## src/rtl/sn_stream_gen.sv

```systemverilog
// sn_stream_gen: parallel bipolar stochastic-number stream generator.
// Each lane turns a 4-bit signed value into a bitstream whose ones density over
// every 16-cycle period equals (x+8)/16. Lanes use rotated bit-reversed
// counters so that they stay decorrelated.
module sn_stream_gen #(
    parameter int unsigned LANES = 4,
    parameter int unsigned PW    = 3
) (
    input  logic                  i_clk_ssg,
    input  logic                  i_rst_n_ssg,
    input  logic                  i_start_ssg,
    input  logic [LANES-1:0][3:0] i_x_ssg,
    input  logic [PW-1:0]         i_per_ssg,
    input  logic                  i_stall_ssg,
    input  logic                  i_abort_ssg,
    output logic [LANES-1:0]      o_sn_bit_ssg,
    output logic                  o_valid_ssg,
    output logic                  o_busy_ssg,
    output logic                  o_done_ssg
);

    localparam int unsigned TW = 4 + PW;

    typedef enum logic [1:0] {
        StIdle,
        StStream,
        StDone
    } state_e;

    state_e                r_state;
    logic [LANES-1:0][3:0] r_x;
    logic [PW-1:0]         r_per;
    logic [TW-1:0]         r_t;

    logic [TW-1:0]         w_t_last;
    logic [TW-1:0]         w_t_next;
    logic [LANES-1:0]      w_bits_start;
    logic [LANES-1:0]      w_bits_next;

    // Compare each lane's offset-binary value against its bit-reversed counter.
    function automatic logic [LANES-1:0] sn_bits(input logic [LANES-1:0][3:0] x,
                                                 input logic [3:0] c);
        logic [LANES-1:0] bits;
        logic [3:0]       u;
        logic [3:0]       off;
        logic [3:0]       s;
        logic [3:0]       r;
        bits = '0;
        for (int k = 0; k < int'(LANES); k++) begin
            u       = {~x[k][3], x[k][2:0]};
            off     = 4'((k % 4) * 4);
            s       = c + off;
            r       = {s[0], s[1], s[2], s[3]};
            bits[k] = (r < u);
        end
        return bits;
    endfunction

    // Index of the final bit: 16*(P+1)-1 is simply P followed by four ones.
    always_comb begin
        w_t_last     = {r_per, 4'hF};
        w_t_next     = r_t + 1'b1;
        w_bits_start = sn_bits(i_x_ssg, 4'd0);
        w_bits_next  = sn_bits(r_x, w_t_next[3:0]);
    end

    // FSM with registered outputs; r_t is the index of the bit currently presented.
    always_ff @(posedge i_clk_ssg or negedge i_rst_n_ssg) begin
        if (!i_rst_n_ssg) begin
            r_state      <= StIdle;
            r_x          <= '0;
            r_per        <= '0;
            r_t          <= '0;
            o_sn_bit_ssg <= '0;
            o_valid_ssg  <= 1'b0;
            o_busy_ssg   <= 1'b0;
            o_done_ssg   <= 1'b0;
        end else begin
            case (r_state)
                StIdle: begin
                    o_valid_ssg <= 1'b0;
                    o_done_ssg  <= 1'b0;
                    // Abort is ignored here, so start wins when both are high.
                    if (i_start_ssg) begin
                        r_x          <= i_x_ssg;
                        r_per        <= i_per_ssg;
                        r_t          <= '0;
                        r_state      <= StStream;
                        o_busy_ssg   <= 1'b1;
                        o_valid_ssg  <= 1'b1;
                        o_sn_bit_ssg <= w_bits_start;
                    end
                end
                StStream: begin
                    if (i_abort_ssg) begin
                        r_state      <= StIdle;
                        o_busy_ssg   <= 1'b0;
                        o_valid_ssg  <= 1'b0;
                        o_done_ssg   <= 1'b0;
                        o_sn_bit_ssg <= '0;
                    end else if (i_stall_ssg) begin
                        o_valid_ssg <= 1'b0;
                    end else if (r_t == w_t_last) begin
                        r_state      <= StDone;
                        o_valid_ssg  <= 1'b0;
                        o_done_ssg   <= 1'b1;
                        o_sn_bit_ssg <= '0;
                    end else begin
                        r_t          <= w_t_next;
                        o_valid_ssg  <= 1'b1;
                        o_sn_bit_ssg <= w_bits_next;
                    end
                end
                StDone: begin
                    r_state     <= StIdle;
                    o_busy_ssg  <= 1'b0;
                    o_valid_ssg <= 1'b0;
                    o_done_ssg  <= 1'b0;
                end
                default: begin
                    r_state     <= StIdle;
                    o_busy_ssg  <= 1'b0;
                    o_valid_ssg <= 1'b0;
                    o_done_ssg  <= 1'b0;
                end
            endcase
        end
    end

endmodule
```

## config.mk

```make
export PLATFORM = asap7
export DESIGN_NAME = sn_stream_gen
export DESIGN_NICKNAME = d
export VERILOG_FILES = /design/src/rtl/sn_stream_gen.sv
export SDC_FILE = /design/constraint.sdc
export NUM_CORES = 1
export LEC_CHECK = 0
export ABC_CLOCK_PERIOD_IN_PS = 430
export CAP_MARGIN = 10
export CORE_MARGIN = 1.5
export CORE_UTILIZATION = 25
export CORNER = BC
export CTS_BUF_LIST = BUFx4_ASAP7_75t_R
export DETAILED_ROUTE_END_ITERATION = 7
export DONT_BUFFER_PORTS = 1
export GPL_ROUTABILITY_DRIVEN = 1
export SYNTH_ARGS = -nofsm -noshare
export SYNTH_HDL_FRONTEND = slang
export SYNTH_SLANG_ARGS = --single-unit
```

## constraint.sdc

```tcl
# times in ps, capacitances in fF
create_clock -name i_clk_ssg -period 430 [get_ports i_clk_ssg]
set_input_delay 43 -clock i_clk_ssg [delete_from_list [all_inputs] [get_ports i_clk_ssg]]
set_output_delay 43 -clock i_clk_ssg [all_outputs]
set_load 10 [all_outputs]
```

==> Word level (Yosys, flattened, before mapping) <==
Cells that the tools add are included.
{ "op_classes": {"n_addsub": 4, "eq_ne": 9, "bitwise": 8, "mux": 27, "n_reduce_logical": 8, "order_cmp": 8} }
{ "ops": {"columns": ["cell", "count"], "rows": [
  ["2-to-1 mux 7 bit", 4],
  ["less-than comparator 4 bit", 4],
  ["2-to-1 mux 4 bit", 4],
  ["one-hot mux 7 bit (2 select lines)", 1],
  ["2-to-1 mux 1 bit", 10],
  ["!= test 2 bit (second input constant)", 5],
  ["adder 4 bit (second input constant)", 2],
  ["less-than comparator 1 x 4 -> 1 bit (first input constant)", 2],
  ["less-than comparator 2 x 4 -> 1 bit (first input constant)", 2],
  ["2-to-1 mux 2 bit", 4],
  ["NOT 1 bit", 8],
  ["one-hot mux 4 bit (2 select lines)", 1],
  ["adder 7 x 1 -> 7 bit (second input constant)", 1],
  ["equality test 7 bit", 1],
  ["!= test 3 bit (second input constant)", 2],
  ["AND reduction 2 bit", 3],
  ["AND reduction 3 bit", 2],
  ["AND reduction 5 bit", 1],
  ["adder 4 x 3 -> 4 bit (second input constant)", 1],
  ["one-hot mux 1 bit (2 select lines)", 2],
  ["one-hot mux 2 bit (2 select lines)", 1],
  ["equality test 2 x 1 -> 1 bit (second input constant)", 1],
  ["logical NOT 2 bit", 1],
  ["nonzero test 2 bit", 1]
]} }
{ "word_totals": {"ff_bits": 35, "wordCells": 75, "out_inout_bits": 7} }

==> Longest topological paths before layout <==
{ "depth": {"ltp_word": 7, "mapped_depth": 7, "depth_no_buf": 5} }

==> Worst setup path after synthesis <==
Ideal clock, no wire load.
{ "synth_path": {"path_kind": "register -> register", "from": "register r_t[3]", "to": "register r_t[4]", "path_stages_with_launch": 7, "arrival_time_ps": 181.6, "slack_ps": 233.8, "synth_period_minus_slack_ps": 196.2, "required_time_ps": 415.3, "path_cell_list": "DFFASRHQNx1 -> BUFx6f -> OR4x1 -> OR4x2 -> AOI21x1 -> AO21x1 -> AO22x2"} }
{ "synth_via": {"elab_chain_cells": 5, "word_cells_on_any_way": 8} }
{ "synth_lines": {"columns": ["item", "line_no", "source"], "rows": [
  ["start: declaration", "33", "logic [TW-1:0] r_t;"],
  ["start signal: assignment", "109", "r_t <= w_t_next;"],
  ["adder 7 x 1 -> 7 bit", "62", "w_t_next = r_t + 1'b1;"],
  ["2-to-1 mux 7 bit", "103", "end else if (r_t == w_t_last) begin"],
  ["2-to-1 mux 7 bit", "101", "end else if (i_stall_ssg) begin"],
  ["2-to-1 mux 7 bit", "95", "if (i_abort_ssg) begin"],
  ["one-hot mux 7 bit (2 select lines)", "79", "case (r_state)"]
]} }
Parallel ways exist; a longest one is shown, timed or not. The select of a mux whose other input is x is not followed.
A chain may end at the register's enable or synchronous reset.

==> Worst setup path after layout <==
{ "layout_path": {"from": "register r_t[0]", "to": "register r_t[4]"} }
Same word-level chain as after synthesis.

==> impl_results.md <==
- Outcome: completed
- Net count, final: around 280
- Endpoints failing setup: 0
- CTS tree: done
- Fill cells: about 560
- Critical-path cell list: OR4x1, OR4x2, AOI21x1, AO21x1, AO22x2
- Yosys top cell area share: 43.27%
- Root Buffer Master: BUFx4
- CP Class: flip-flop to flip-flop
- WHS Path Cells: 1
- Worst Hold Path EP: r_x[5]
- H-tree Lvls: 2
- Most used DFF post-synth: DFFASRHQNx1
- DR iter-0 viols: 64
- Slew @ Worst Pin: around 170 ps
- Minimum clock period: 251.6 ps
- WP data arrival: between 200 and 300 ps
- Synth area leader: DFFASRHQNx1
- Synth Warn #: 1
- Vias in the first global route: between 1500 and 2000
- Clock latency at the later pin of the worst-skew pair: 41 ps
- Fin. Hold Viols: 0
- Register bit total from synthesis: 35
- Critical-path top delay cell: DFFASRHQNx1
- Initial Util: between 20 and 30%
- Core Area: roughly 120 µm²
- Final setup TNS: 0 ps
- CTS Sinks: 35
- Number of detailed-route iterations in the first pass: 4
- Endpoint type of the worst setup path: flip-flop
- PD cells: just under 10000 nW/µm²
- Max Cap Viol: 0
- Pre-CTS setup slack: around 190 ps
- Share of layout cells above drive strength 1: 19.76%
- Hold Path Class: input pin to flip-flop
- CTS clk-pin slew, worst paths: about 16 ps
- Achievable Freq: 3.975 GHz
- Commonest cells in the netlist: 35 x DFFASRHQNx1, 32 x INVx1, 30 x AO21x1, 15 x NOR2x1, 13 x AND2x2
- RSZ-0062 raised after global routing: no
- Largest net degree at the start of global routing: 36
- Post-synthesis average cell area: ~0.14 µm²
- Routed WL per cell: 1.874 µm
- Worst r2r src: r_t[0]
- Hpwl dp: ~480 µm
- Remaining DRCs: 0
- Max IR drop VDD: 2.115 mV
- Cell variety after synth: 37
- P&R area growth vs syn: 11.93%
- Synth async-reset ratio: 100.0%
- Num CTS Buffers: 5
- Top area cells in the synthesized netlist: DFFASRHQNx1 43%, AO21x1 8.6%, INVx1 4.6%, NOR2x1 4.3%, AND2x2 3.7%
- Hold path startpoint: i_x_ssg[5]
- Sequential share of the synthesized area: ~43%
- Gr usage total: under 10%
- Req. time, crit path: 458 ps
- Port Buf Inserts: 0
- Total gr overflow: 0
- R2r worst-path depth: 5
- Die X: between 10 and 15 µm
- Cells after synthesis: approximately 220
- Count leader, synth: DFFASRHQNx1
- Max FO, Critical Path: 18
- Worst setup SP type: flip-flop
- Layout Utilization: about 29%
- Leakage: approximately 15 nW
- Post-route setup slack: ~180 ps
- Antenna Nets Post-Route: 0
- Worst r2r dst: r_t[4]
- Die area: 198.1 µm²
- Slowest Stage Delay on Critical Path: 86 ps
- Num rows: 40
- Routed WL: ~620 µm
- DIE HEIGHT: ~14 µm
- CTS Buffer Depth: 2
- Routed via count: between 2000 and 2500
- Max Clock Skew: roughly 2.2 ps
- Final Max Tran Viols: 0
- Io pins: 31
- Global-route wire length before repair: 980 µm
- Placer congestion estimate: around 0.56
- Vias/cell: between 6 and 7
- Synth Cell Area: 30.66 µm²
- R2R Setup Slk: roughly 180 ps
- Rel. slew slack: a little under half
- Fin crit share: between 50% and 60%
- Antenna diodes: 0
logic make-up after synthesis:
logic type	share of synthesized area [%]
flip-flops	43.27
AO/OA/AOI/OAI	23.97
XOR/XNOR	2.092
buffers and inverters	8.607
AND/OR/NAND/NOR	21.92
other	0.1427
worst max-delay path by stage:
stage                     cells after the start     end        from  slack [ps]
after floorplan                               6  r_t[4]      r_t[3]         234
after global placement                        5  r_t[4]      r_t[0]         187
after detailed placement                      5  r_t[4]      r_t[0]         185
after CTS                                     5  r_t[4]      r_t[0]         182
after global routing                          4  r_t[6]  r_state[1]         172
final                                         5  r_t[4]      r_t[0]         178
cell type report:
| cell class | instances | area (µm²) | share of cell area (%) |
|---|---|---|---|
| clock inverters | 2 | 0.1166 | 0.3398 |
| multi-input cells | 138 | 14.71 | 42.86 |
| tie cells | 35 | 1.531 | 4.460 |
| repair buffers | 4 | 0.2916 | 0.8496 |
| inverters | 33 | 1.458 | 4.248 |
| clock buffers | 6 | 0.6124 | 1.784 |
| well taps | 80 | 2.333 | 6.797 |
| flip-flops and latches | 35 | 13.27 | 38.66 |
report_power, final:
group,switching [mW],total (mW),internal (mW)
Combinational,0.0632,0.113,0.0495
Sequential,0.0265,0.149,0.123
Clock,0.0412,0.0760,0.0348
registers in the layout (all words and copies together) (netlist names):
signal        flops
r_t               7
o_valid_ssg       1
o_busy_ssg        1
r_state           2
r_per             3
o_sn_bit_ssg      4
r_x              16
o_done_ssg        1
per-layer routing:
layer	wire [µm]	vias up	share of wire, %	track usage (%)
M7	0	-	0	0
M6	0	0	0	0
M1	-	789	-	-
M4	59	31	9.5	1.624
M3	295	118	47	7.341
M5	40	0	6.4	1.811
M2	228	1195	37	8.300
metrics by stage:
| step | hold slack [ps] | cells | cell area (µm²) | total power [mW] |
|---|---|---|---|---|
| finish | 1.200 | 333 | 34.32 | 0.3378 |
| global route | 0.004937 | 333 | 34.32 | 0.3496 |
| floorplan | 26.10 | 253 | 32.15 | 0.2549 |
| global placement | 30.03 | 321 | 33.30 | 0.2602 |
| CTS | 0.5879 | 330 | 34.10 | 0.3392 |
| detailed placement | 30.59 | 321 | 33.30 | 0.2611 |
layout by cell type, fill, tap and decap left out, types with 5 or more instances in the layout:
cell type and count:
AND2x2 13, AND3x1 6, AND4x1 6, AO21x1 30
AO221x1 5, BUFx4 6, DFFASRHQNx1 35, INVx1 32
NAND2x1 5, NOR2x1 15, OA21x2 9, OAI21x1 5
OR3x1 7, OR4x1 6, TIEHIx1 35
what timing repair did:
item | 4_1_cts | 5_1_grt
hold buffers | 1 | 3
resized for setup | 0 | 0
setup buffers | 0 | 0
setup endpoints to repair | 0 | 0
endpoints found under the hold margin | 35 | 3
worst max-delay path, delay by kind of cell (launching register included):
family	cells	cell delay, ps
compound gates	3	61
flops	1	86
simple gates	2	87
(Power assumes the default switching activity.)
